The PDK used here is ASAP7 with modified .lib files: the timing, capacitance and power values were changed, while the .lef, .gds and wire RC files are unchanged. All results below are for the modified .lib, and differ from what the original PDK gives.

### src/rtl/clarvi_mem_arbiter_pkg.sv
// Shared types for the CLARVI fetch/data memory arbiter: FSM state and the
// owner tag carried alongside each outstanding memory read.
package clarvi_mem_arbiter_pkg;

  typedef enum logic {
    IDLE      = 1'b0,
    DATA_LOCK = 1'b1
  } arb_state_t;

  typedef struct packed {
    logic valid;
    logic is_data;
  } resp_tag_t;

  function automatic resp_tag_t make_tag(input logic valid, input logic is_data);
    resp_tag_t t;
    t.valid   = valid;
    t.is_data = is_data;
    return t;
  endfunction

endpackage

### src/rtl/clarvi_mem_arbiter_if.sv
// Bundle of the fetch port, MMU data port and shared byte-wide memory port.
// Handshake: a requester holds its *_enable (and address/data) stable until
// the arbiter raises its *_grant, which is combinational in that same cycle;
// a transfer happens exactly in a cycle where enable and grant are both 1.
// Read responses carry no backpressure: *_read_valid is a one-cycle strobe.
interface clarvi_mem_arbiter_if #(
  parameter int ADDR_WIDTH = 14
);
  logic [ADDR_WIDTH-1:0] fetch_address;
  logic                  fetch_read_enable;
  logic                  fetch_grant;
  logic                  fetch_read_valid;
  logic [7:0]            fetch_read_data;

  logic [ADDR_WIDTH-1:0] data_address;
  logic                  data_read_enable;
  logic                  data_write_enable;
  logic                  data_byte_enable;
  logic [7:0]            data_write_data;
  logic                  data_burst_last;
  logic                  data_grant;
  logic                  data_read_valid;
  logic [7:0]            data_read_data;

  logic [ADDR_WIDTH-1:0] mem_address;
  logic                  mem_byte_enable;
  logic                  mem_read_enable;
  logic                  mem_write_enable;
  logic [7:0]            mem_write_data;
  logic [7:0]            mem_read_data;

  // Arbiter side.
  modport slave (
    input  fetch_address, fetch_read_enable,
    output fetch_grant, fetch_read_valid, fetch_read_data,
    input  data_address, data_read_enable, data_write_enable, data_byte_enable,
    input  data_write_data, data_burst_last,
    output data_grant, data_read_valid, data_read_data,
    output mem_address, mem_byte_enable, mem_read_enable, mem_write_enable,
    output mem_write_data,
    input  mem_read_data
  );

  // Requesters plus memory side.
  modport master (
    output fetch_address, fetch_read_enable,
    input  fetch_grant, fetch_read_valid, fetch_read_data,
    output data_address, data_read_enable, data_write_enable, data_byte_enable,
    output data_write_data, data_burst_last,
    input  data_grant, data_read_valid, data_read_data,
    input  mem_address, mem_byte_enable, mem_read_enable, mem_write_enable,
    input  mem_write_data,
    output mem_read_data
  );
endinterface

### src/rtl/clarvi_resp_tag_pipe.sv
// Fixed-latency delay line that carries the owner tag of each memory access
// so it emerges in the cycle the memory returns that access's read byte.
module clarvi_resp_tag_pipe
  import clarvi_mem_arbiter_pkg::*;
#(
  parameter int READ_LATENCY = 1
) (
  input  logic      clock,
  input  logic      reset,
  input  resp_tag_t tag_i,
  output resp_tag_t tag_o
);

  resp_tag_t stage_q [READ_LATENCY];

  always_ff @(posedge clock) begin
    if (reset) begin
      for (int i = 0; i < READ_LATENCY; i++) stage_q[i] <= '0;
    end else begin
      stage_q[0] <= tag_i;
      for (int i = 1; i < READ_LATENCY; i++) stage_q[i] <= stage_q[i-1];
    end
  end

  assign tag_o = stage_q[READ_LATENCY-1];

endmodule

### src/rtl/clarvi_mem_arbiter.sv
// Arbitrates the CLARVI instruction fetch and MMU data ports onto one
// byte-wide memory; data has priority, bounded by a starvation streak limit.
module clarvi_mem_arbiter
  import clarvi_mem_arbiter_pkg::*;
#(
  parameter int ADDR_WIDTH      = 14,
  parameter int READ_LATENCY    = 1,
  parameter int MAX_DATA_STREAK = 8,
  localparam int STREAK_W       = $clog2(MAX_DATA_STREAK + 1)
) (
  input  logic                clock,
  input  logic                reset,
  clarvi_mem_arbiter_if.slave bus,
  output arb_state_t          state_o,
  output logic [STREAK_W-1:0] streak_o
);

  localparam logic [STREAK_W-1:0] STREAK_MAX = STREAK_W'(MAX_DATA_STREAK);

  arb_state_t          state_q, state_d;
  logic [STREAK_W-1:0] streak_q, streak_d;
  logic                data_req, fetch_gnt, data_gnt, data_is_write;
  resp_tag_t           push_tag, pop_tag;

  assign data_req      = bus.data_read_enable | bus.data_write_enable;
  assign data_is_write = bus.data_write_enable;

  // Grants are suppressed during reset so nothing reaches memory that cycle.
  always_comb begin
    fetch_gnt = 1'b0;
    data_gnt  = 1'b0;
    if (!reset) begin
      if (state_q == DATA_LOCK) begin
        data_gnt = data_req;
      end else if (bus.fetch_read_enable && (!data_req || streak_q == STREAK_MAX)) begin
        fetch_gnt = 1'b1;
      end else begin
        data_gnt = data_req;
      end
    end
  end

  always_comb begin
    state_d  = state_q;
    streak_d = streak_q;
    if (data_gnt) state_d = bus.data_burst_last ? IDLE : DATA_LOCK;
    if (state_q == IDLE) begin
      if (fetch_gnt || !bus.fetch_read_enable) begin
        streak_d = '0;
      end else if (data_gnt && streak_q != STREAK_MAX) begin
        streak_d = streak_q + 1'b1;
      end
    end
  end

  always_ff @(posedge clock) begin
    if (reset) begin
      state_q  <= IDLE;
      streak_q <= '0;
    end else begin
      state_q  <= state_d;
      streak_q <= streak_d;
    end
  end

  always_comb begin
    bus.mem_address      = '0;
    bus.mem_byte_enable  = 1'b0;
    bus.mem_read_enable  = 1'b0;
    bus.mem_write_enable = 1'b0;
    bus.mem_write_data   = '0;
    if (fetch_gnt) begin
      bus.mem_address     = bus.fetch_address;
      bus.mem_byte_enable = 1'b1;
      bus.mem_read_enable = 1'b1;
    end else if (data_gnt) begin
      // Read+write together is a write; the read half is dropped.
      bus.mem_address      = bus.data_address;
      bus.mem_byte_enable  = bus.data_byte_enable;
      bus.mem_read_enable  = bus.data_read_enable & ~data_is_write;
      bus.mem_write_enable = data_is_write;
      bus.mem_write_data   = bus.data_write_data;
    end
  end

  assign push_tag = make_tag(fetch_gnt | (data_gnt & bus.data_read_enable & ~data_is_write),
                             data_gnt);

  clarvi_resp_tag_pipe #(
    .READ_LATENCY(READ_LATENCY)
  ) u_tag_pipe (
    .clock (clock),
    .reset (reset),
    .tag_i (push_tag),
    .tag_o (pop_tag)
  );

  assign bus.fetch_grant      = fetch_gnt;
  assign bus.data_grant       = data_gnt;
  assign bus.fetch_read_valid = ~reset & pop_tag.valid & ~pop_tag.is_data;
  assign bus.data_read_valid  = ~reset & pop_tag.valid &  pop_tag.is_data;
  assign bus.fetch_read_data  = bus.fetch_read_valid ? bus.mem_read_data : 8'h00;
  assign bus.data_read_data   = bus.data_read_valid  ? bus.mem_read_data : 8'h00;

  assign state_o  = state_q;
  assign streak_o = streak_q;

endmodule

### src/flat_wrapper.sv
// flat-port wrapper written by rule: the top's interface ports become plain ports
module clarvi_mem_arbiter_flat import clarvi_mem_arbiter_pkg::*;
#(
  parameter int ADDR_WIDTH      = 14,
  parameter int READ_LATENCY    = 1,
  parameter int MAX_DATA_STREAK = 8,
  localparam int STREAK_W       = $clog2(MAX_DATA_STREAK + 1)
)
  (clock, reset, state_o, streak_o, bus_fetch_address, bus_fetch_read_enable, bus_fetch_grant, bus_fetch_read_valid, bus_fetch_read_data, bus_data_address, bus_data_read_enable, bus_data_write_enable, bus_data_byte_enable, bus_data_write_data, bus_data_burst_last, bus_data_grant, bus_data_read_valid, bus_data_read_data, bus_mem_address, bus_mem_byte_enable, bus_mem_read_enable, bus_mem_write_enable, bus_mem_write_data, bus_mem_read_data);
  clarvi_mem_arbiter_if #(.ADDR_WIDTH(ADDR_WIDTH)) bus_i ();
  input  logic clock;
  input  logic reset;
  output arb_state_t state_o;
  output logic [STREAK_W-1:0] streak_o;
  input wire logic [$bits(bus_i.fetch_address)-1:0] bus_fetch_address;
  input wire logic [$bits(bus_i.fetch_read_enable)-1:0] bus_fetch_read_enable;
  output wire logic [$bits(bus_i.fetch_grant)-1:0] bus_fetch_grant;
  output wire logic [$bits(bus_i.fetch_read_valid)-1:0] bus_fetch_read_valid;
  output wire logic [$bits(bus_i.fetch_read_data)-1:0] bus_fetch_read_data;
  input wire logic [$bits(bus_i.data_address)-1:0] bus_data_address;
  input wire logic [$bits(bus_i.data_read_enable)-1:0] bus_data_read_enable;
  input wire logic [$bits(bus_i.data_write_enable)-1:0] bus_data_write_enable;
  input wire logic [$bits(bus_i.data_byte_enable)-1:0] bus_data_byte_enable;
  input wire logic [$bits(bus_i.data_write_data)-1:0] bus_data_write_data;
  input wire logic [$bits(bus_i.data_burst_last)-1:0] bus_data_burst_last;
  output wire logic [$bits(bus_i.data_grant)-1:0] bus_data_grant;
  output wire logic [$bits(bus_i.data_read_valid)-1:0] bus_data_read_valid;
  output wire logic [$bits(bus_i.data_read_data)-1:0] bus_data_read_data;
  output wire logic [$bits(bus_i.mem_address)-1:0] bus_mem_address;
  output wire logic [$bits(bus_i.mem_byte_enable)-1:0] bus_mem_byte_enable;
  output wire logic [$bits(bus_i.mem_read_enable)-1:0] bus_mem_read_enable;
  output wire logic [$bits(bus_i.mem_write_enable)-1:0] bus_mem_write_enable;
  output wire logic [$bits(bus_i.mem_write_data)-1:0] bus_mem_write_data;
  input wire logic [$bits(bus_i.mem_read_data)-1:0] bus_mem_read_data;
  assign bus_i.fetch_address = bus_fetch_address;
  assign bus_i.fetch_read_enable = bus_fetch_read_enable;
  assign bus_fetch_grant = bus_i.fetch_grant;
  assign bus_fetch_read_valid = bus_i.fetch_read_valid;
  assign bus_fetch_read_data = bus_i.fetch_read_data;
  assign bus_i.data_address = bus_data_address;
  assign bus_i.data_read_enable = bus_data_read_enable;
  assign bus_i.data_write_enable = bus_data_write_enable;
  assign bus_i.data_byte_enable = bus_data_byte_enable;
  assign bus_i.data_write_data = bus_data_write_data;
  assign bus_i.data_burst_last = bus_data_burst_last;
  assign bus_data_grant = bus_i.data_grant;
  assign bus_data_read_valid = bus_i.data_read_valid;
  assign bus_data_read_data = bus_i.data_read_data;
  assign bus_mem_address = bus_i.mem_address;
  assign bus_mem_byte_enable = bus_i.mem_byte_enable;
  assign bus_mem_read_enable = bus_i.mem_read_enable;
  assign bus_mem_write_enable = bus_i.mem_write_enable;
  assign bus_mem_write_data = bus_i.mem_write_data;
  assign bus_i.mem_read_data = bus_mem_read_data;
  clarvi_mem_arbiter #(.ADDR_WIDTH(ADDR_WIDTH), .READ_LATENCY(READ_LATENCY), .MAX_DATA_STREAK(MAX_DATA_STREAK)) u_core (.clock(clock), .reset(reset), .bus(bus_i), .state_o(state_o), .streak_o(streak_o));
endmodule
### config.mk
export PLATFORM = asap7
export DESIGN_NAME = clarvi_mem_arbiter_flat
export DESIGN_NICKNAME = d
export VERILOG_FILES = /design/src/rtl/clarvi_mem_arbiter_pkg.sv /design/src/rtl/clarvi_mem_arbiter_if.sv /design/src/rtl/clarvi_resp_tag_pipe.sv /design/src/rtl/clarvi_mem_arbiter.sv /design/src/flat_wrapper.sv
export SDC_FILE = /design/constraint.sdc
export NUM_CORES = 1
export LEC_CHECK = 0
export BC_NLDM_LIB_FILES = /design/modified/asap7sc7p5t_AO_RVT_FF_nldm_211120.lib /design/modified/asap7sc7p5t_INVBUF_RVT_FF_nldm_220122.lib /design/modified/asap7sc7p5t_OA_RVT_FF_nldm_211120.lib /design/modified/asap7sc7p5t_SIMPLE_RVT_FF_nldm_211120.lib /design/modified/asap7sc7p5t_SEQ_RVT_FF_nldm_220123.lib
export BUFFER_PORTS_ARGS = -buffer_cell BUFx2_ASAP7_75t_R
export CAP_MARGIN = 20
export CORE_UTILIZATION = 39
export CORNER = BC
export DETAILED_ROUTE_END_ITERATION = 6
export PLACE_DENSITY = 0.81
export SKIP_LAST_GASP = 1
export SLEW_MARGIN = 20
export SYNTH_ARGS = -nofsm -noshare
export SYNTH_HDL_FRONTEND = slang
export SYNTH_SLANG_ARGS = --single-unit
### constraint.sdc
# times in ps, capacitances in fF
create_clock -name clock -period 353 [get_ports clock]
set_input_delay 52.95 -clock clock [delete_from_list [all_inputs] [get_ports clock]]
set_output_delay 52.95 -clock clock [all_outputs]
set_load 0.5 [all_outputs]
### asap7_excerpts/config.mk
# From asap7/config.mk (excerpt)
# A value set with ?= is a default, which the design's own settings replace.
export DONT_USE_CELLS          = *x1p*_ASAP7* *xp*_ASAP7*
export DONT_USE_CELLS          += SDF* ICG*
export MIN_ROUTING_LAYER       ?= M2
export MIN_CLK_ROUTING_LAYER   ?= M4
export MAX_ROUTING_LAYER       ?= M7
### asap7_excerpts/tech.lef
# From asap7/lef/asap7_tech_1x_201209.lef (excerpt)
LAYER M1
  TYPE ROUTING ;
  DIRECTION VERTICAL ;
  PITCH 0.036 ;
  WIDTH 0.018 ;
END M1
LAYER M2
  TYPE ROUTING ;
  DIRECTION HORIZONTAL ;
  WIDTH 0.018 ;
  PITCH 0.045 0.036 ;
END M2
LAYER M3
  TYPE ROUTING ;
  DIRECTION VERTICAL ;
  PITCH 0.036 ;
  WIDTH 0.018 ;
END M3
LAYER M4
  TYPE ROUTING ;
  DIRECTION HORIZONTAL ;
  PITCH 0.048 ;
  WIDTH 0.024 ;
END M4
LAYER M5
  TYPE ROUTING ;
  DIRECTION VERTICAL ;
  PITCH 0.048 ;
  WIDTH 0.024 ;
END M5
LAYER M6
  TYPE ROUTING ;
  DIRECTION HORIZONTAL ;
  PITCH 0.064 ;
  WIDTH 0.032 ;
END M6
LAYER M7
  TYPE ROUTING ;
  DIRECTION VERTICAL ;
  PITCH 0.064 ;
  WIDTH 0.032 ;
  TYPE ROUTING ;
  DIRECTION VERTICAL ;
END M7
# From asap7/lef/asap7sc7p5t_28_R_1x_220121a.lef (excerpt)
SITE asap7sc7p5t
  CLASS CORE ;
  SIZE 0.054 BY 0.270 ;
END asap7sc7p5t
### asap7_excerpts/setRC.tcl
# From asap7/setRC.tcl (excerpt)
# kohm/um and fF/um, for estimates until the routed wires are extracted.
set_layer_rc -layer M2 -resistance 4.62311E-02 -capacitance 1.84542E-01
set_layer_rc -layer M3 -resistance 3.63251E-02 -capacitance 1.53955E-01
set_layer_rc -layer M4 -resistance 2.03083E-02 -capacitance 1.89434E-01
set_layer_rc -layer M5 -resistance 1.93005E-02 -capacitance 1.71593E-01
set_layer_rc -layer M6 -resistance 1.18619E-02 -capacitance 1.76146E-01
set_layer_rc -layer M7 -resistance 1.25311E-02 -capacitance 1.47030E-01
set_wire_rc -signal -resistance 3.23151E-02 -capacitance 1.73323E-01
set_wire_rc -clock -resistance 5.13971E-02 -capacitance 1.44549E-01
### asap7_excerpts/modified/cells.lib
/* modified .lib: these are not the original PDK's values */
/* Excerpt of the modified library that the flow read. Cells: for some kinds of gate, the type with
   the most instances after synthesis of run 1. Some cells of the worst setup path after layout of
   run 1 are included. Delay tables are given for some arcs of that path, cut to the rows and
   columns near its slews and loads. The other tables are samples, cut to their first index points.
   All files have the units and conditions of the first. Everything else is left out. */
/* /design/modified/asap7sc7p5t_AO_RVT_FF_nldm_211120.lib (modified) */
library (asap7sc7p5t_AO_RVT_FF_nldm_211120) {
  delay_model : table_lookup;
  capacitive_load_unit (1,ff);
  leakage_power_unit : "1pW";
  time_unit : "1ps";
  voltage_unit : "1V";
  input_threshold_pct_fall : 50;
  input_threshold_pct_rise : 50;
  nom_voltage : 0.77;
  output_threshold_pct_fall : 50;
  output_threshold_pct_rise : 50;
  slew_lower_threshold_pct_fall : 10;
  slew_lower_threshold_pct_rise : 10;
  slew_upper_threshold_pct_fall : 90;
  slew_upper_threshold_pct_rise : 90;
  lu_table_template (delay_template_7x7_x1) {
    variable_1 : input_net_transition;
    variable_2 : total_output_net_capacitance;
  }
  power_lut_template (power_template_7x7_x1) {
    variable_1 : input_transition_time;
    variable_2 : total_output_net_capacitance;
  }
  cell (AO21x1_ASAP7_75t_R) {
    area : 0.08748;
    leakage_power () {
      value : 72.9934;
    }
    pin (Y) {
      direction : output;
      function : "(A1 * A2) + (B)";
      timing () {
        related_pin : "A1";
        timing_sense : positive_unate;
        timing_type : combinational;
        cell_rise (delay_template_7x7_x1) {
          index_1 ("5, 10");
          index_2 ("0.72, 1.44");
          values ( \
            "13.9052, 16.4704", \
            "14.8953, 17.4647" \
          );
        }
      }
      internal_power () {
        related_pin : "B";
        when : "(!A1 * !A2)";
        rise_power (power_template_7x7_x1) {
          index_1 ("5, 10, 20");
          index_2 ("0.72, 1.44");
          values ( \
            "0.125809, 0.131727", \
            "0.119768, 0.124638", \
            "0.116231, 0.120646" \
          );
        }
      }
    }
    pin (A1) {
      direction : input;
      capacitance : 0.837011;
    }
    pin (A2) {
      direction : input;
      capacitance : 0.856134;
    }
    pin (B) {
      direction : input;
      capacitance : 0.856525;
    }
  }
}
/* /design/modified/asap7sc7p5t_INVBUF_RVT_FF_nldm_220122.lib (modified) */
library (asap7sc7p5t_INVBUF_RVT_FF_nldm_211120) {
  lu_table_template (delay_template_7x7_x1) {
    variable_1 : input_net_transition;
    variable_2 : total_output_net_capacitance;
  }
  cell (BUFx2_ASAP7_75t_R) {
    area : 0.0729;
    leakage_power () {
      value : 127.859;
    }
    pin (Y) {
      direction : output;
      function : "A";
      timing () {
        related_pin : "A";
        timing_sense : positive_unate;
        timing_type : combinational;
        cell_fall (delay_template_7x7_x1) {
          index_1 ("10, 20");
          index_2 ("1.44, 2.88");
          values ( \
            "15.6343, 17.9349", \
            "18.8849, 21.1946" \
          );
        }
      }
    }
    pin (A) {
      direction : input;
      capacitance : 0.755925;
    }
  }
  cell (INVx1_ASAP7_75t_R) {
    area : 0.04374;
    leakage_power () {
      value : 36.5301;
    }
    pin (Y) {
      direction : output;
      function : "!A";
      timing () {
        related_pin : "A";
        timing_sense : negative_unate;
        timing_type : combinational;
        cell_rise (delay_template_7x7_x1) {
          index_1 ("5, 10, 20");
          index_2 ("0.72, 1.44, 2.88");
          values ( \
            "6.07471, 8.38454, 12.9075", \
            "7.80342, 10.3514, 14.8541", \
            "10.2499, 13.6344, 18.9677" \
          );
        }
      }
    }
    pin (A) {
      direction : input;
      capacitance : 0.957202;
    }
  }
}
/* /design/modified/asap7sc7p5t_OA_RVT_FF_nldm_211120.lib (modified) */
library (asap7sc7p5t_OA_RVT_FF_nldm_211120) {
  lu_table_template (delay_template_7x7_x1) {
    variable_1 : input_net_transition;
    variable_2 : total_output_net_capacitance;
  }
  cell (OA211x2_ASAP7_75t_R) {
    area : 0.11664;
    leakage_power () {
      value : 147.226;
    }
    pin (Y) {
      direction : output;
      function : "(A1 * B * C) + (A2 * B * C)";
      timing () {
        related_pin : "A1";
        timing_sense : positive_unate;
        timing_type : combinational;
        cell_rise (delay_template_7x7_x1) {
          index_1 ("5, 10, 20");
          index_2 ("1.44, 2.88");
          values ( \
            "33.6847, 38.7037", \
            "36.1549, 41.0074", \
            "40.9111, 45.8814" \
          );
        }
      }
    }
    pin (A1) {
      direction : input;
      capacitance : 0.676458;
    }
    pin (A2) {
      direction : input;
      capacitance : 0.713024;
    }
    pin (B) {
      direction : input;
      capacitance : 0.546271;
    }
    pin (C) {
      direction : input;
      capacitance : 0.559076;
    }
  }
}
/* /design/modified/asap7sc7p5t_SIMPLE_RVT_FF_nldm_211120.lib (modified) */
library (asap7sc7p5t_SIMPLE_RVT_FF_nldm_250407) {
  lu_table_template (delay_template_7x7) {
    variable_1 : input_net_transition;
    variable_2 : total_output_net_capacitance;
  }
  power_lut_template (power_template_7x7) {
    variable_1 : input_transition_time;
    variable_2 : total_output_net_capacitance;
  }
  cell (AND2x2_ASAP7_75t_R) {
    area : 0.08748;
    cell_leakage_power : 100.528;
    leakage_power () {
      value : 100.528;
    }
    pin (Y) {
      direction : output;
      function : "(A * B)";
      internal_power () {
        related_pin : "B";
        rise_power (power_template_7x7) {
          index_1 ("5, 10, 20");
          index_2 ("1.44, 2.88");
          values ( \
            "0.473529, 0.489342", \
            "0.466368, 0.48019", \
            "0.457357, 0.465907" \
          );
        }
      }
    }
    pin (A) {
      direction : input;
      capacitance : 0.588148;
    }
    pin (B) {
      direction : input;
      capacitance : 0.600091;
    }
  }
  cell (AND2x4_ASAP7_75t_R) {
    area : 0.1458;
    pin (Y) {
      direction : output;
      function : "(A * B)";
      timing () {
        related_pin : "A";
        timing_sense : positive_unate;
        timing_type : combinational;
        cell_rise (delay_template_7x7) {
          index_1 ("20, 40, 80");
          index_2 ("2.88, 5.76");
          values ( \
            "26.5999, 30.5716", \
            "30.4357, 34.4846", \
            "35.5645, 39.725" \
          );
        }
      }
      timing () {
        related_pin : "B";
        timing_sense : positive_unate;
        timing_type : combinational;
        cell_fall (delay_template_7x7) {
          index_1 ("40, 80");
          index_2 ("2.88, 5.76");
          values ( \
            "36.0975, 39.7914", \
            "46.4923, 50.4725" \
          );
        }
      }
    }
    pin (A) {
      direction : input;
      capacitance : 1.17342;
    }
    pin (B) {
      direction : input;
      capacitance : 1.13079;
    }
  }
  cell (AND4x2_ASAP7_75t_R) {
    area : 0.11664;
    pin (Y) {
      direction : output;
      function : "(A * B * C * D)";
      timing () {
        related_pin : "C";
        timing_sense : positive_unate;
        timing_type : combinational;
        cell_rise (delay_template_7x7) {
          index_1 ("5, 10, 20");
          index_2 ("2.88, 5.76");
          values ( \
            "46.2201, 54.6388", \
            "47.4553, 55.8679", \
            "49.7403, 58.1472" \
          );
        }
      }
    }
    pin (A) {
      direction : input;
      capacitance : 0.683122;
    }
    pin (B) {
      direction : input;
      capacitance : 0.638188;
    }
    pin (C) {
      direction : input;
      capacitance : 0.635822;
    }
    pin (D) {
      direction : input;
      capacitance : 0.654262;
    }
  }
  cell (NAND2x1_ASAP7_75t_R) {
    area : 0.08748;
    cell_leakage_power : 70.1019;
    leakage_power () {
      value : 70.1019;
    }
    pin (Y) {
      direction : output;
      function : "(!A) + (!B)";
      timing () {
        related_pin : "A";
        timing_sense : negative_unate;
        timing_type : combinational;
        cell_rise (delay_template_7x7) {
          index_1 ("5, 10, 20");
          index_2 ("0.72, 1.44, 2.88");
          values ( \
            "7.36719, 9.26934, 12.9668", \
            "8.92428, 10.8378, 14.5605", \
            "11.6796, 13.9564, 17.8258" \
          );
        }
      }
    }
    pin (A) {
      direction : input;
      capacitance : 1.06819;
    }
    pin (B) {
      direction : input;
      capacitance : 1.06974;
    }
  }
  cell (NOR2x1_ASAP7_75t_R) {
    area : 0.08748;
    cell_leakage_power : 41.7443;
    leakage_power () {
      value : 41.7443;
    }
    pin (Y) {
      direction : output;
      function : "(!A * !B)";
    }
    pin (A) {
      direction : input;
      capacitance : 1.47074;
    }
    pin (B) {
      direction : input;
      capacitance : 1.49066;
    }
  }
  cell (NOR3x1_ASAP7_75t_R) {
    area : 0.16038;
    pin (Y) {
      direction : output;
      function : "(!A * !B * !C)";
      timing () {
        related_pin : "C";
        timing_sense : negative_unate;
        timing_type : combinational;
        cell_fall (delay_template_7x7) {
          index_1 ("10, 20, 40");
          index_2 ("5.76, 11.52, 23.04");
          values ( \
            "22.1811, 35.064, 60.5945", \
            "25.2003, 38.0949, 63.6216", \
            "31.2752, 44.2401, 69.7861" \
          );
        }
      }
    }
    pin (A) {
      direction : input;
      capacitance : 1.93756;
    }
    pin (B) {
      direction : input;
      capacitance : 1.88526;
    }
    pin (C) {
      direction : input;
      capacitance : 1.83222;
    }
  }
  cell (OR4x1_ASAP7_75t_R) {
    area : 0.10206;
    cell_leakage_power : 96.9719;
    leakage_power () {
      value : 96.9719;
    }
    pin (Y) {
      direction : output;
      function : "(A) + (B) + (C) + (D)";
      timing () {
        related_pin : "A";
        timing_sense : positive_unate;
        timing_type : combinational;
        cell_rise (delay_template_7x7) {
          index_1 ("5, 10");
          index_2 ("0.72, 1.44");
          values ( \
            "10.7739, 12.9985", \
            "12.3133, 14.5406" \
          );
        }
      }
    }
    pin (A) {
      direction : input;
      capacitance : 0.7489;
    }
    pin (B) {
      direction : input;
      capacitance : 0.699555;
    }
    pin (C) {
      direction : input;
      capacitance : 0.698061;
    }
    pin (D) {
      direction : input;
      capacitance : 0.718705;
    }
  }
  cell (XNOR2x2_ASAP7_75t_R) {
    area : 0.16038;
    cell_leakage_power : 180.607;
    leakage_power () {
      value : 180.607;
    }
    pin (Y) {
      direction : output;
      function : "(A * B) + (!A * !B)";
      timing () {
        related_pin : "A";
        timing_sense : non_unate;
        timing_type : combinational;
        cell_rise (delay_template_7x7) {
          index_1 ("5, 10, 20");
          index_2 ("1.44, 2.88");
          values ( \
            "32.1397, 35.6542", \
            "33.9306, 37.4534", \
            "37.065, 40.5833" \
          );
        }
      }
    }
    pin (A) {
      direction : input;
      capacitance : 1.2554;
    }
    pin (B) {
      direction : input;
      capacitance : 1.17663;
    }
  }
}
/* /design/modified/asap7sc7p5t_SEQ_RVT_FF_nldm_220123.lib (modified) */
library (asap7sc7p5t_SEQ_RVT_FF_nldm_220123) {
  lu_table_template (delay_template_7x7) {
    variable_1 : input_net_transition;
    variable_2 : total_output_net_capacitance;
  }
  power_lut_template (passive_power_template_7x1) {
    variable_1 : input_transition_time;
  }
  cell (DFFHQNx1_ASAP7_75t_R) {
    area : 0.2916;
    leakage_power () {
      value : 162.754;
    }
    pin (QN) {
      direction : output;
      function : "IQN";
      timing () {
        related_pin : "CLK";
        timing_sense : non_unate;
        timing_type : rising_edge;
        cell_rise (delay_template_7x7) {
          index_1 ("5, 10, 20");
          index_2 ("5.76, 11.52, 23.04");
          values ( \
            "69.2103, 90.5945, 131.339", \
            "71.3005, 92.7021, 133.431", \
            "74.757, 96.1394, 136.881" \
          );
        }
      }
    }
    pin (CLK) {
      direction : input;
      capacitance : 0.741254;
      internal_power () {
        when : "(!D * !QN)";
        fall_power (passive_power_template_7x1) {
          index_1 ("5, 10");
          values ( \
            "0.459861, 0.456149" \
          );
        }
      }
    }
    pin (D) {
      direction : input;
      capacitance : 0.882317;
    }
    ff (IQN,IQNN) {
      clocked_on : "CLK";
      next_state : "!D";
    }
  }
}
Results with the modified .lib:
# Yosys cells after proc, flatten, opt, wreduce, memory -nomap -nowiden
# Memory sizes are Yosys's and may differ from the RTL's.
# Index checks and enable logic that the tools add are counted.
# word_totals
reg_bits,5
latchBits,0
ramBits,2
romBits,0
input_bits,51
out_inout_bits,50
word_cells,53
mem_count,1
# op_classes
add_sub_neg,1
mul,0
n_div,0
order_cmp,0
eq_ne,2
shifts,0
muxes,26
bitwise_logic,12
reduce_logical,9
# memory_table
memory,words,word_bits,rd,rd_clocked_by_memory_dff,wr,line,source
u_core.u_tag_pipe.stage_q,1,2,1,0,1,clarvi_resp_tag_pipe.sv:14,resp_tag_t stage_q [READ_LATENCY];
# op_table
cell,n
$mux 8,4
$mux 14,2
$mux 1,17
$mux 4,2
$and 1x1->1,6
$add 4x1->4 const B,1
$eq 4x4->1 const B,1
$ne 4x4->1 const B,1
$not 1->1,4
$logic_and 1x1->1,2
$logic_not 1->1,2
$logic_or 1x1->1,2
$mux 2,1
$or 1x1->1,2
$reduce_and 2->1,1
$reduce_bool 2->1,1
$reduce_or 2->1,1

# Depth between registers and ports, before layout
# Gate-level depths: netlist of run 1.
# logic_depth
ltp_word,11
ltp_mapped,6
mapped_depth_nobuf,4

# Modules after synthesis
# From an unflattened synthesis of run 1, not the netlist that was laid out.
# unflattened
cells_unflattened,131
area_unflattened_um2,14.026
# modules_own_cells
mod,n_inst,cells_each,area_per_inst_um2,seq_area_each_um2
clarvi_mem_arbiter,1,124,13.005,1.458
clarvi_resp_tag_pipe,1,7,1.021,0.583

# Worst setup path before layout of run 1
# No wires, ideal clock.
# synth_timing
kind,flip-flop to output port
startpoint,register u_core.streak_q[0] (netlist: u_core.streak_o[0])
endpoint,output port bus_mem_read_enable
arrival_time_ps,223.6
required_ps,300.0
path_slack_ps,76.5
stages_incl_launch_ff,6
n_path_buf,1
path_cell_list,DFFHQNx1 -> AND2x4 -> AO32x2 -> BUFx6f -> AO32x1 -> AND2x2
# synth_between
elab_chain_cells,8
word_cells_on_any_way,11
cone_classes,eq/ne: 1; mux: 8; reduce/logical: 2
# synth_rtl
element,line,source
"start, declared",clarvi_mem_arbiter.sv:21,"logic [STREAK_W-1:0] streak_q, streak_d;"
"start signal, assigned",clarvi_mem_arbiter.sv:62,streak_q <= streak_d;
$eq 4x4->1 (*),clarvi_mem_arbiter.sv:35,end else if (bus.fetch_read_enable && (!data_req || streak_q == STREAK_MAX)) begin
$logic_or 1x1->1 (*),clarvi_mem_arbiter.sv:35,
$logic_and 1x1->1 (*),clarvi_mem_arbiter.sv:35,
$mux 1,clarvi_mem_arbiter.sv:35,
$mux 1,clarvi_mem_arbiter.sv:33,if (state_q == DATA_LOCK) begin
$mux 1,clarvi_mem_arbiter.sv:32,if (!reset) begin
$mux 1,clarvi_mem_arbiter.sv:76,end else if (data_gnt) begin
$mux 1 (*),clarvi_mem_arbiter.sv:72,if (fetch_gnt) begin
"end, declared",flat_wrapper.sv:31,output wire logic [$bits(bus_i.mem_read_enable)-1:0] bus_mem_read_enable;
# Mark *: on every way between the ends. The rest lies on a longest branch, timed or not.

# Final worst setup path of run 1
# layout_timing
startpoint,register u_core.state_q (netlist: u_core.state_o)
endpoint,output port bus_mem_write_data[0]
# layout_between
elab_chain_cells,4
word_cells_on_any_way,6
cone_classes,mux: 6
# layout_rtl
element,line,source
"start, declared",clarvi_mem_arbiter.sv:20,"arb_state_t state_q, state_d;"
"start signal, assigned",clarvi_mem_arbiter.sv:61,state_q <= state_d;
$mux 1,clarvi_mem_arbiter.sv:33,
$mux 1,clarvi_mem_arbiter.sv:32,
$mux 8,clarvi_mem_arbiter.sv:76,
$mux 8 (*),clarvi_mem_arbiter.sv:72,
"end, declared",flat_wrapper.sv:33,output wire logic [$bits(bus_i.mem_write_data)-1:0] bus_mem_write_data;
# Marked as above.

# Cells and area after synthesis of run 1, for the excerpt's cell types
# synth_cells_by_type
lib_cell,n,total_area_um2
AND2x2,32,2.799
AO21x1,17,1.487
AND2x4,11,1.604
INVx1,9,0.394
DFFHQNx1,7,2.041
NOR2x1,7,0.612
AND4x2,5,0.583
BUFx2,5,0.364
NOR3x1,2,0.321
XNOR2x2,2,0.321
OR4x1,2,0.204
NAND2x1,2,0.175
OA211x2,1,0.117
other types (12),28,3.018
total,130,14.041

# Slew, load and delay along the final worst setup path of run 1
# Loads are pin plus wire capacitance. Wire resistance can move a delay away from a plain table lookup.
# layout_path_start
kind,flip-flop to output port
launch_clk_at_ps,30.2
# layout_path_arcs
lib_cell,arc,edges,input_wire_delay_ps,in_slew_ps,fanout,load_fF,cell_delay_ps
DFFHQNx1,CLK to QN,rise to rise,0.0,13.5,7,6.50,75.0
AND2x4,A to Y,rise to rise,0.7,63.5,2,1.66,31.7
AND4x2,C to Y,rise to rise,0.1,11.9,2,3.61,49.9
NOR3x1,C to Y,rise to fall,0.2,31.2,11,12.26,42.7
AND2x4,B to Y,fall to fall,1.1,69.7,1,0.80,41.0
BUFx2,A to Y,fall to fall,0.1,10.8,1,0.91,15.0
# layout_path_end
arrival_time_ps,287.8
required_ps,300.0
path_slack_ps,12.3

Results with the modified .lib:
==> results of run 1 <==
[critical path: cells and delay by family, from the launching register on]
kind / cells / cell delay, ps
DFF: 1 / 75
and+or+nand+nor: 4 / 165
buffers and inverters: 1 / 15
[routing by layer]
metal	vias to the layer above	GRT usage, %	part of all wire, %
M3	134	13.9	39
M4	38	4.46	16
M7	-	0	0
M2	724	17.0	36
M1	636	-	-
M5	0	4.34	8.5
M6	0	0	0
[kinds of logic after synthesis]
family / share of synthesized area [%]
buf+inv: 9.87
xor+xnor: 2.28
flops: 14.5
compound gates: 17.2
simple gates: 56.1
[worst min-delay path by stage]
| stage | endpoint | cells past startpoint |
|---|---|---|
| floorplan | u_core.state_o$_SDFFE_PP0P_ | 2 |
| global placement | u_core.state_o$_SDFFE_PP0P_ | 3 |
| detailed placement | u_core.state_o$_SDFFE_PP0P_ | 3 |
| CTS | u_core.state_o$_SDFFE_PP0P_ | 3 |
| global route | u_core.streak_o[1]$_SDFFE_PP0P_ | 2 |
| finish | u_core.state_o$_SDFFE_PP0P_ | 3 |
[per-stage QoR]
stage                     instances  cell area (um2)  util, %
after CTS                       269             22.2     65.9
final                           269             22.2     65.9
after global routing            269             22.2     65.9
after detailed placement        265             21.9     65.0
after floorplan                 130             14.0        -
after global placement          265             21.9     65.0
[registers in the layout (all words and copies together) (netlist names)]
name / flops
u_core.u_tag_pipe.stage_q: 2
u_core.state_o: 1
u_core.streak_o: 4
[cell usage in the layout, fill, tap and decap left out, types with 3 or more instances in the layout]
| cell type | instances |
|---|---|
| BUFx2 | 104 |
| AND2x2 | 32 |
| AO21x1 | 17 |
| AND2x4 | 11 |
| AND4x1 | 10 |
| INVx1 | 9 |
| NOR2x1 | 7 |
| DFFHQNx1 | 7 |
| AND4x2 | 5 |
| AND3x1 | 3 |
| BUFx3 | 3 |
[power groups by stage]
stage	Combinational, mW	Sequential (mW)	Clock (mW)
5_1_grt	0.0516	0.0210	0.0247
3_3_place_gp	0.0492	0.0215	0
2_1_floorplan	0.0295	0.0218	0
4_1_cts	0.0496	0.0209	0.0235
6_report	0.0491	0.0209	0.0233
3_5_place_dp	0.0494	0.0215	0
[final cells by class]
cell class	count	area share, %
Timing Repair Buffer	103	34.0
Sequential cell	7	9.20
Clock buffer	4	1.31
Inverter	10	2.10
Tap cell	42	5.52
Multi-Input combinational cell	103	47.8
==> impl_metrics.csv, run 1 <==
group,metric,value,unit
run_status,outcome,"completed",
worst_setup_path,reg2reg_to,"u_core.state_o$_SDFFE_PP0P_",
placement,place_hpwl,369,um
worst_setup_path,rr_worst_depth,4,
global_routing,grt_pass1_wl,686,um
detailed_routing,routed_via_density,5.70,
detailed_routing,wl_m2,154,um
logic_synthesis,synth_flop_cell,"DFFHQNx1",
sta,whs,41.5,ps
worst_setup_path,critPathMaxStageDelay,75,ps
floorplanning,chipHeight,8,um
logic_synthesis,yosysTopAreaCell,"AND2x2",
finish,num-nets-final,279,
clock_network,cts_hold_buffers,0,
sta,fin_setup_tns,0,ps
pwr,p_leak,19.0,nW
clock_network,clk_path_buf_depth,2,
detailed_routing,dr_wl_m3,164,um
placement,place_ws,47.9,ps
logic_synthesis,syn_area,14.0,um2
sta,rsz0062_at_grt,"false",
placement,place_congestion,0.531,
global_routing,track_usage,8.00,%
finish,drive_gt1_share,71.8,%
floorplanning,rows,21,
logic_synthesis,ys_seq_area_share,14.5,%
detailed_routing,drc,0,
clock_network,clk_latency,30,ps
sta,slew_headroom,72.0,%
logic_synthesis,synth.distinct_cells,25,
clock_network,clockRootBuffer,"BUFx2",
sta,final_max_slew_viol_count,0,
detailed_routing,routed-wl-m4,68,um
floorplanning,die-area,64.0,um2
worst_setup_path,crit_path_end_kind,"output pin",
clock_network,cts_made_buffers,3,
global_routing,grt_overflow_total,0,
sta,setup_viol,0,
worst_setup_path,cp_slowest_cell,"DFFHQNx1",
finish,regArea,2.04,um2
pwr,clkPwrFrac,25.0,%
clock_network,cts_sinks,7,
detailed_routing,wl_per_cell,1.58,um
flow_run,drv_cap,0,
logic_synthesis,postSynthCellCount,130,
finish,multi_input_area,10.6,um2
floorplanning,coreArea,33.7,um2
worst_setup_path,timing.rr.start,"u_core.state_o$_SDFFE_PP0P_",
pwr,power_switching_share,43.3,%
pwr,p_per_area,4210,nW/um2
worst_setup_path,worstPathArrival,288,ps
detailed_routing,via_count,1532,
sta,fmax,2940,MHz
pwr,combPwrFrac,52.6,%
worst_setup_path,path_common_cell,"AND2x4",
detailed_routing,drt_iter0_markers,47,
sta,finalHoldViolations,0,
pwr,p_seq_share,22.4,%
worst_setup_path,critical_path_required,300,ps
floorplanning,design.portCount,101,
sta,setup_slack,12.3,ps
detailed_routing,ant_nets,0,
clock_network,postCtsSetupRepairBufs,0,
clock_network,cts_resized,0,
floorplanning,die_w,8,um
worst_setup_path,path_class,"register to output pin",
pwr,vdd_drop_max,0.996,mV
logic_synthesis,ys_warn_count,1,
sta,fin_crit,341,ps
worst_setup_path,endpoint,"bus_mem_write_data[0]",
clock_network,tritoncts,"done",
detailed_routing,routed_wl,424,um
worst_setup_path,startpoint,"u_core.state_o$_SDFFE_PP0P_",
sta,finalCritPeriodShare,96.5,%
worst_setup_path,critical_path.cell_chain,"AND2x4 > AND4x2 > NOR3x1 > AND2x4 > BUFx2",
finish,n_fill_cell,203,
finish,n_antenna_cell,0,
global_routing,grt_pass1_vias,1534,
logic_synthesis,yosysTopAreaCellShare,19.9,%
logic_synthesis,synth.most_common_cell,"AND2x2",
worst_setup_path,reg2reg_setup_slack,108,ps
logic_synthesis,avgSynthCellArea,0.108,um2
logic_synthesis,yosys-top-cells-area,"AND2x2 20%, DFFHQNx1 15%, AND2x4 11%",
worst_hold_path,holdCritPathClass,"primary input to register",
global_routing,grt_max_degree,18,
sta,worstMarginPinSlew,89.6,ps
sta,final.setup_skew,1.53,ps
finish,syn_to_final_growth,58.0,%
worst_setup_path,cp_max_fo,11,
clock_network,htree_levels,1,
pwr,netSwitchingPower,0.0404,mW
pwr,p_int,0.0529,mW
logic_synthesis,synthTopCellsByCount,"32 x AND2x2, 17 x AO21x1, 11 x AND2x4",
logic_synthesis,synthesis.nets,181,
floorplanning,start_util,41.7,%
logic_synthesis,ys_seq_elements,7,
worst_setup_path,start_kind,"register",
worst_hold_path,hold_start,"bus_data_burst_last",
clock_network,clk_pin_slew,13,ps
placement,portBuffers,100,
detailed_routing,drtPass1Iterations,2,
logic_synthesis,async_flop_share,0,%
pwr,totalPowerFinal,0.0933,mW
No activity file was read; power rests on OpenSTA's default activity.
==> inputs of run 2 (changes only) <==
--- a/config.mk
+++ b/config.mk
@@ -8,10 +8,11 @@
 export BC_NLDM_LIB_FILES = /design/modified/asap7sc7p5t_AO_RVT_FF_nldm_211120.lib /design/modified/asap7sc7p5t_INVBUF_RVT_FF_nldm_220122.lib /design/modified/asap7sc7p5t_OA_RVT_FF_nldm_211120.lib /design/modified/asap7sc7p5t_SIMPLE_RVT_FF_nldm_211120.lib /design/modified/asap7sc7p5t_SEQ_RVT_FF_nldm_220123.lib
 export BUFFER_PORTS_ARGS = -buffer_cell BUFx2_ASAP7_75t_R
 export CAP_MARGIN = 20
-export CORE_UTILIZATION = 39
+export CORE_UTILIZATION = 35
 export CORNER = BC
+export CTS_CLUSTER_DIAMETER = 10
 export DETAILED_ROUTE_END_ITERATION = 6
-export PLACE_DENSITY = 0.81
+export PLACE_DENSITY = 0.74
 export SKIP_LAST_GASP = 1
 export SLEW_MARGIN = 20
 export SYNTH_ARGS = -nofsm -noshare
Results with the modified .lib:
==> run 2 against run 1 <==
  * Fmax increased by 0.87%
  * Clock skew about the same
  * Cell area increased by 0.92%
  * Combinational power about the same
  * Highest routed layer unchanged
==> impl_metrics.csv, run 2 (synthesis results as in run 1) <==
group,metric,value,unit
pwr,netSwitchingPower,0.0409,mW
sta,fmax,2960,MHz
finish,n_antenna_cell,0,
sta,worstMarginPinSlew,85.4,ps
worst_hold_path,hold_start,"bus_data_burst_last",
flow_run,drv_cap,0,
clock_network,htree_levels,1,
detailed_routing,drtPass1Iterations,2,
detailed_routing,wl_per_cell,1.53,um
placement,portBuffers,100,
detailed_routing,wl_m2,147,um
detailed_routing,dr_wl_m3,151,um
worst_setup_path,timing.rr.start,"u_core.streak_o[2]$_SDFFE_PP0P_",
clock_network,cts_made_buffers,3,
global_routing,grt_pass1_vias,1505,
floorplanning,die-area,69.4,um2
global_routing,track_usage,7.34,%
worst_hold_path,hold_depth,3,
clock_network,cts_sinks,7,
worst_hold_path,holdCritPathClass,"primary input to register",
worst_setup_path,rr_worst_depth,4,
floorplanning,rows,23,
pwr,combPwrFrac,52.6,%
finish,drive_gt1_share,71.9,%
pwr,p_seq_share,21.9,%
detailed_routing,routed-wl-m4,81,um
sta,slew_headroom,73.3,%
sta,fin_crit,338,ps
worst_setup_path,worstPathArrival,285,ps
detailed_routing,routed_wl,419,um
worst_setup_path,crit_path_end_kind,"output pin",
floorplanning,coreArea,38.9,um2
sta,setup_viol,0,
detailed_routing,drc,0,
worst_setup_path,critPathMaxStageDelay,66,ps
worst_setup_path,critPathTopFamily,"simple AND/OR/NAND/NOR gates",
clock_network,tritoncts,"done",
global_routing,grt_max_degree,19,
sta,final_max_slew_viol_count,0,
clock_network,clk_latency,31,ps
worst_setup_path,cp_max_fo,11,
sta,rsz0062_at_grt,"false",
floorplanning,start_util,36.1,%
floorplanning,die_w,8.33,um
detailed_routing,ant_nets,0,
worst_setup_path,critical_path_required,300,ps
clock_network,cts_resized,0,
global_routing,grt_overflow_total,0,
pwr,p_leak,19.2,nW
placement,place_hpwl,365,um
pwr,clkPwrFrac,25.6,%
sta,final.setup_skew,1.50,ps
worst_setup_path,cp_slowest_cell,"DFFHQNx1",
pwr,vdd_drop_max,1.09,mV
sta,fin_setup_tns,0,ps
worst_setup_path,path_buf_inv,1,
clock_network,cts_hold_buffers,0,
worst_setup_path,reg2reg_to,"u_core.state_o$_SDFFE_PP0P_",
worst_setup_path,path_class,"register to output pin",
sta,finalCritPeriodShare,95.7,%
sta,finalHoldViolations,0,
clock_network,clk_path_buf_depth,2,
floorplanning,chipHeight,8.33,um
worst_setup_path,reg2reg_setup_slack,114,ps
detailed_routing,drt_iter0_markers,20,
clock_network,clockRootBuffer,"BUFx2",
finish,syn_to_final_growth,59.5,%
global_routing,grt_pass1_wl,660,um
floorplanning,design.portCount,101,
clock_network,clk_pin_slew,14,ps
worst_setup_path,critical_path.cell_chain,"AND2x4 > AND4x2 > NOR3x1 > AND2x4 > BUFx2",
sta,whs,37.8,ps
worst_hold_path,min_to,"u_core.state_o$_SDFFE_PP0P_",
clock_network,postCtsSetupRepairBufs,0,
finish,final_cell_mix,"104 x BUFx2, 32 x AND2x2, 17 x AO21x1",
run_status,outcome,"completed",
detailed_routing,via_count,1495,
pwr,p_per_area,4200,nW/um2
detailed_routing,routed_via_density,5.46,
pwr,p_int,0.0531,mW
finish,final_common_cell,"BUFx2",
worst_setup_path,path_common_cell,"AND2x4",
worst_setup_path,start_kind,"register",
finish,largest_register_ffs,4,
placement,place_congestion,0.523,
finish,num-nets-final,280,
pwr,power_switching_share,43.5,%
-- run 2: cell types whose count changed in the layout (fill, tap and decap cells not counted) --
cell,previous run,this run
BUFx3,3,4
-- run 2: power groups by stage --
stage	logic [mW]	registers [mW]	clock network, mW
5_1_grt	0.0519	0.0207	0.0252
4_1_cts	0.0497	0.0206	0.0242
6_report	0.0494	0.0206	0.0240
2_1_floorplan	0.0295	0.0218	0
3_3_place_gp	0.0494	0.0212	0
3_5_place_dp	0.0497	0.0212	0
-- run 2: area by class of cell --
type / instances / area (um2)
clock buffers: 4 / 0.292
fillers: 242 / 16.5
inverters: 10 / 0.467
multi-input cells: 103 / 10.6
flip-flops and latches: 7 / 2.04
well taps: 46 / 1.34
repair buffers: 104 / 7.64
-- run 2: worst max-delay path by stage --
stage | from | slack, ps | end | depth (start not counted)
2_1_floorplan | u_core.streak_o[0]$_SDFFE_PP0P_ | 76 | bus_mem_read_enable | 5
3_3_place_gp | u_core.streak_o[2]$_SDFFE_PP0P_ | 54 | bus_mem_write_data[0] | 5
3_5_place_dp | u_core.streak_o[2]$_SDFFE_PP0P_ | 53 | bus_mem_write_data[5] | 5
4_1_cts | u_core.streak_o[2]$_SDFFE_PP0P_ | 15 | bus_mem_write_data[5] | 5
5_1_grt | u_core.streak_o[2]$_SDFFE_PP0P_ | 7 | bus_mem_write_data[5] | 5
6_report | u_core.streak_o[2]$_SDFFE_PP0P_ | 15 | bus_mem_write_data[5] | 5
-- run 2: per-stage QoR --
stage / setup WS (ps) / utilization (%) / power [mW] / instances / instance area (um2)
3_5_place_dp: 52.8 / 56.8 / 0.0708 / 270 / 22.1
4_1_cts: 14.8 / 57.6 / 0.0946 / 274 / 22.4
3_3_place_gp: 53.7 / 56.8 / 0.0706 / 270 / 22.1
2_1_floorplan: 76.5 / - / 0.0513 / 130 / 14.0
5_1_grt: 7.15 / 57.6 / 0.0978 / 274 / 22.4
6_report: 15.2 / 57.6 / 0.0940 / 274 / 22.4
-- run 2: layer usage --
metal | track usage, % | up-vias | share of wire (%)
M2 | 16.0 | 702 | 35
M6 | 0 | 0 | 0
M4 | 5.26 | 40 | 19
M7 | 0 | - | 0
M5 | 3.11 | 0 | 9.3
M3 | 12.1 | 115 | 36
M1 | - | 638 | -
-- run 2: worst reg2reg max path, delay by kind of cell (launching register included) --
kind	cells	stage delay, ps
compound gates	1	43
simple gates	3	129
flops	1	66
==> inputs of run 3 (changes only) <==
--- a/config.mk
+++ b/config.mk
@@ -12,7 +12,7 @@
 export CORNER = BC
 export CTS_CLUSTER_DIAMETER = 10
 export DETAILED_ROUTE_END_ITERATION = 6
-export PLACE_DENSITY = 0.74
+export PLACE_DENSITY = 0.85
 export SKIP_LAST_GASP = 1
 export SLEW_MARGIN = 20
 export SYNTH_ARGS = -nofsm -noshare
Results with the modified .lib:
==> run 3 against run 2 <==
  * Critical path depth did not move
  * Via count rose by 3.7%
  * Sequential power barely moved
  * Clock power barely moved
  * Die area did not move
  * Flip-flop and latch count did not move
  * Combinational power barely moved
  * Clock skew rose by 0.24 ps
  * Setup slack got worse by 0.54 ps
  * Sequential share of layout area did not move
  * Cell area did not move
  * Largest cell class unchanged
==> impl_metrics.csv, run 3 (synthesis results as in run 1) <==
group,metric,value,unit
run_status,outcome,"completed",
worst_setup_path,critical_path.cell_chain,"AND2x4 > AND4x2 > NOR3x1 > AND2x4 > BUFx2",
worst_setup_path,path_common_cell,"AND2x4",
clock_network,tritoncts,"done",
sta,rsz0062_at_grt,"false",
floorplanning,design.portCount,101,
detailed_routing,routed_via_density,5.66,
sta,finalCritPeriodShare,95.8,%
finish,final_cells,274,
worst_hold_path,holdCritPathClass,"primary input to register",
sta,finalHoldViolations,0,
pwr,vdd_drop_max,1.28,mV
sta,fin_crit,338,ps
worst_setup_path,critical_path_required,300,ps
placement,place_hpwl,352,um
global_routing,grt_pass1_vias,1593,
worst_setup_path,critPathTopFamily,"simple AND/OR/NAND/NOR gates",
global_routing,track_usage,7.28,%
finish,final_cell_mix,"104 x BUFx2, 32 x AND2x2, 17 x AO21x1",
worst_setup_path,timing.rr.start,"u_core.streak_o[2]$_SDFFE_PP0P_",
clock_network,cts_hold_buffers,0,
placement,place_congestion,0.506,
floorplanning,chipHeight,8.33,um
worst_setup_path,crit_path_end_kind,"output pin",
finish,n_fill_cell,223,
worst_setup_path,critPathMaxStageDelay,66,ps
detailed_routing,ant_nets,0,
pwr,p_per_area,4210,nW/um2
sta,worstMarginPinSlew,88.1,ps
finish,multi_input_area,10.6,um2
floorplanning,coreArea,38.9,um2
sta,slew_headroom,72.5,%
worst_setup_path,cp_slowest_cell,"DFFHQNx1",
placement,placed_cells,270,
finish,regArea,2.04,um2
worst_setup_path,reg2reg_to,"u_core.state_o$_SDFFE_PP0P_",
finish,drive_gt1_share,71.9,%
worst_setup_path,rr_worst_depth,4,
detailed_routing,drtPass1Iterations,2,
sta,setup_viol,0,
floorplanning,start_util,36.1,%
pwr,p_leak,19.2,nW
clock_network,clk_latency,31,ps
worst_setup_path,startpoint,"u_core.streak_o[2]$_SDFFE_PP0P_",
detailed_routing,drt_iter0_markers,15,
clock_network,clk_path_buf_depth,2,
detailed_routing,drc,0,
global_routing,grt_max_degree,19,
clock_network,postCtsSetupRepairBufs,0,
placement,place_ws,50.7,ps
finish,num-nets-final,280,
worst_setup_path,worstPathArrival,285,ps
worst_setup_path,start_kind,"register",
clock_network,clockRootBuffer,"BUFx2",
worst_setup_path,path_class,"register to output pin",
placement,portBuffers,100,
pwr,totalPowerFinal,0.0942,mW
finish,n_antenna_cell,0,
finish,largest_register_ffs,4,
finish,final_area,22.4,um2
clock_network,clk_pin_slew,14,ps
worst_setup_path,cp_max_fo,11,
worst_setup_path,endpoint,"bus_mem_write_data[1]",
worst_setup_path,path_buf_inv,1,
detailed_routing,via_count,1551,
sta,final_max_slew_viol_count,0,
clock_network,cts_made_buffers,3,
floorplanning,die-area,69.4,um2
clock_network,htree_levels,1,
finish,final_common_cell,"BUFx2",
placement,place_area,22.1,um2
clock_network,cts_sinks,7,
sta,setup_slack,14.7,ps
global_routing,grt_pass1_wl,660,um
detailed_routing,wl_per_cell,1.49,um
finish,syn_to_final_growth,59.5,%
clock_network,cts_resized,0,
sta,fin_setup_tns,0,ps
worst_setup_path,cp.depth,5,
floorplanning,die_w,8.33,um
sta,fmax,2960,MHz
worst_setup_path,reg2reg_setup_slack,111,ps
flow_run,drv_cap,0,
floorplanning,rows,23,
global_routing,grt_overflow_total,0,
sta,final.setup_skew,1.74,ps
detailed_routing,routed_wl,409,um
## run 3: final cells by class
cell class,instances,share of cell area (%)
timing repair buffer,104,34.1
clock buffer,4,1.30
multi-input combinational,103,47.4
sequential,7,9.11
inverter,10,2.08
tap,46,5.99
## run 3: tightest hold or removal path, stage by stage
cell	delay, ps
BUFx2	11
NOR2x1	5
AO32x1	17
## run 3: worst min-delay path by stage
stage / end / cells after the start / slack [ps] / start
after floorplan: u_core.state_o$_SDFFE_PP0P_ / 2 / 60 / bus_data_burst_last
after global placement: u_core.state_o$_SDFFE_PP0P_ / 3 / 75 / bus_data_burst_last
after detailed placement: u_core.state_o$_SDFFE_PP0P_ / 3 / 75 / bus_data_burst_last
after CTS: u_core.state_o$_SDFFE_PP0P_ / 3 / 40 / bus_data_burst_last
after global routing: u_core.state_o$_SDFFE_PP0P_ / 3 / 40 / bus_data_burst_last
final: u_core.state_o$_SDFFE_PP0P_ / 3 / 40 / bus_data_burst_last
## run 3: metal layers
| metal | vias up | routed length (um) | track usage, % |
|---|---|---|---|
| M1 | 638 | - | - |
| M2 | 732 | 129 | 14.7 |
| M3 | 133 | 150 | 11.9 |
| M4 | 48 | 80 | 5.32 |
| M5 | 0 | 49 | 4.38 |
| M6 | 0 | 0 | 0 |
| M7 | - | 0 | 0 |
## run 3: power breakdown
group          internal, mW  switching, mW  total, mW
registers            0.0196       0.000981     0.0206
clock network       0.00928         0.0150     0.0243
logic                0.0242         0.0251     0.0494
## run 3: per-stage QoR
step,util [%],hold WS (ps)
after global placement,56.8,75.1
after detailed placement,56.8,75.4
after CTS,57.6,39.7
after global routing,57.6,39.8
final,57.6,39.7
after floorplan,-,60.0
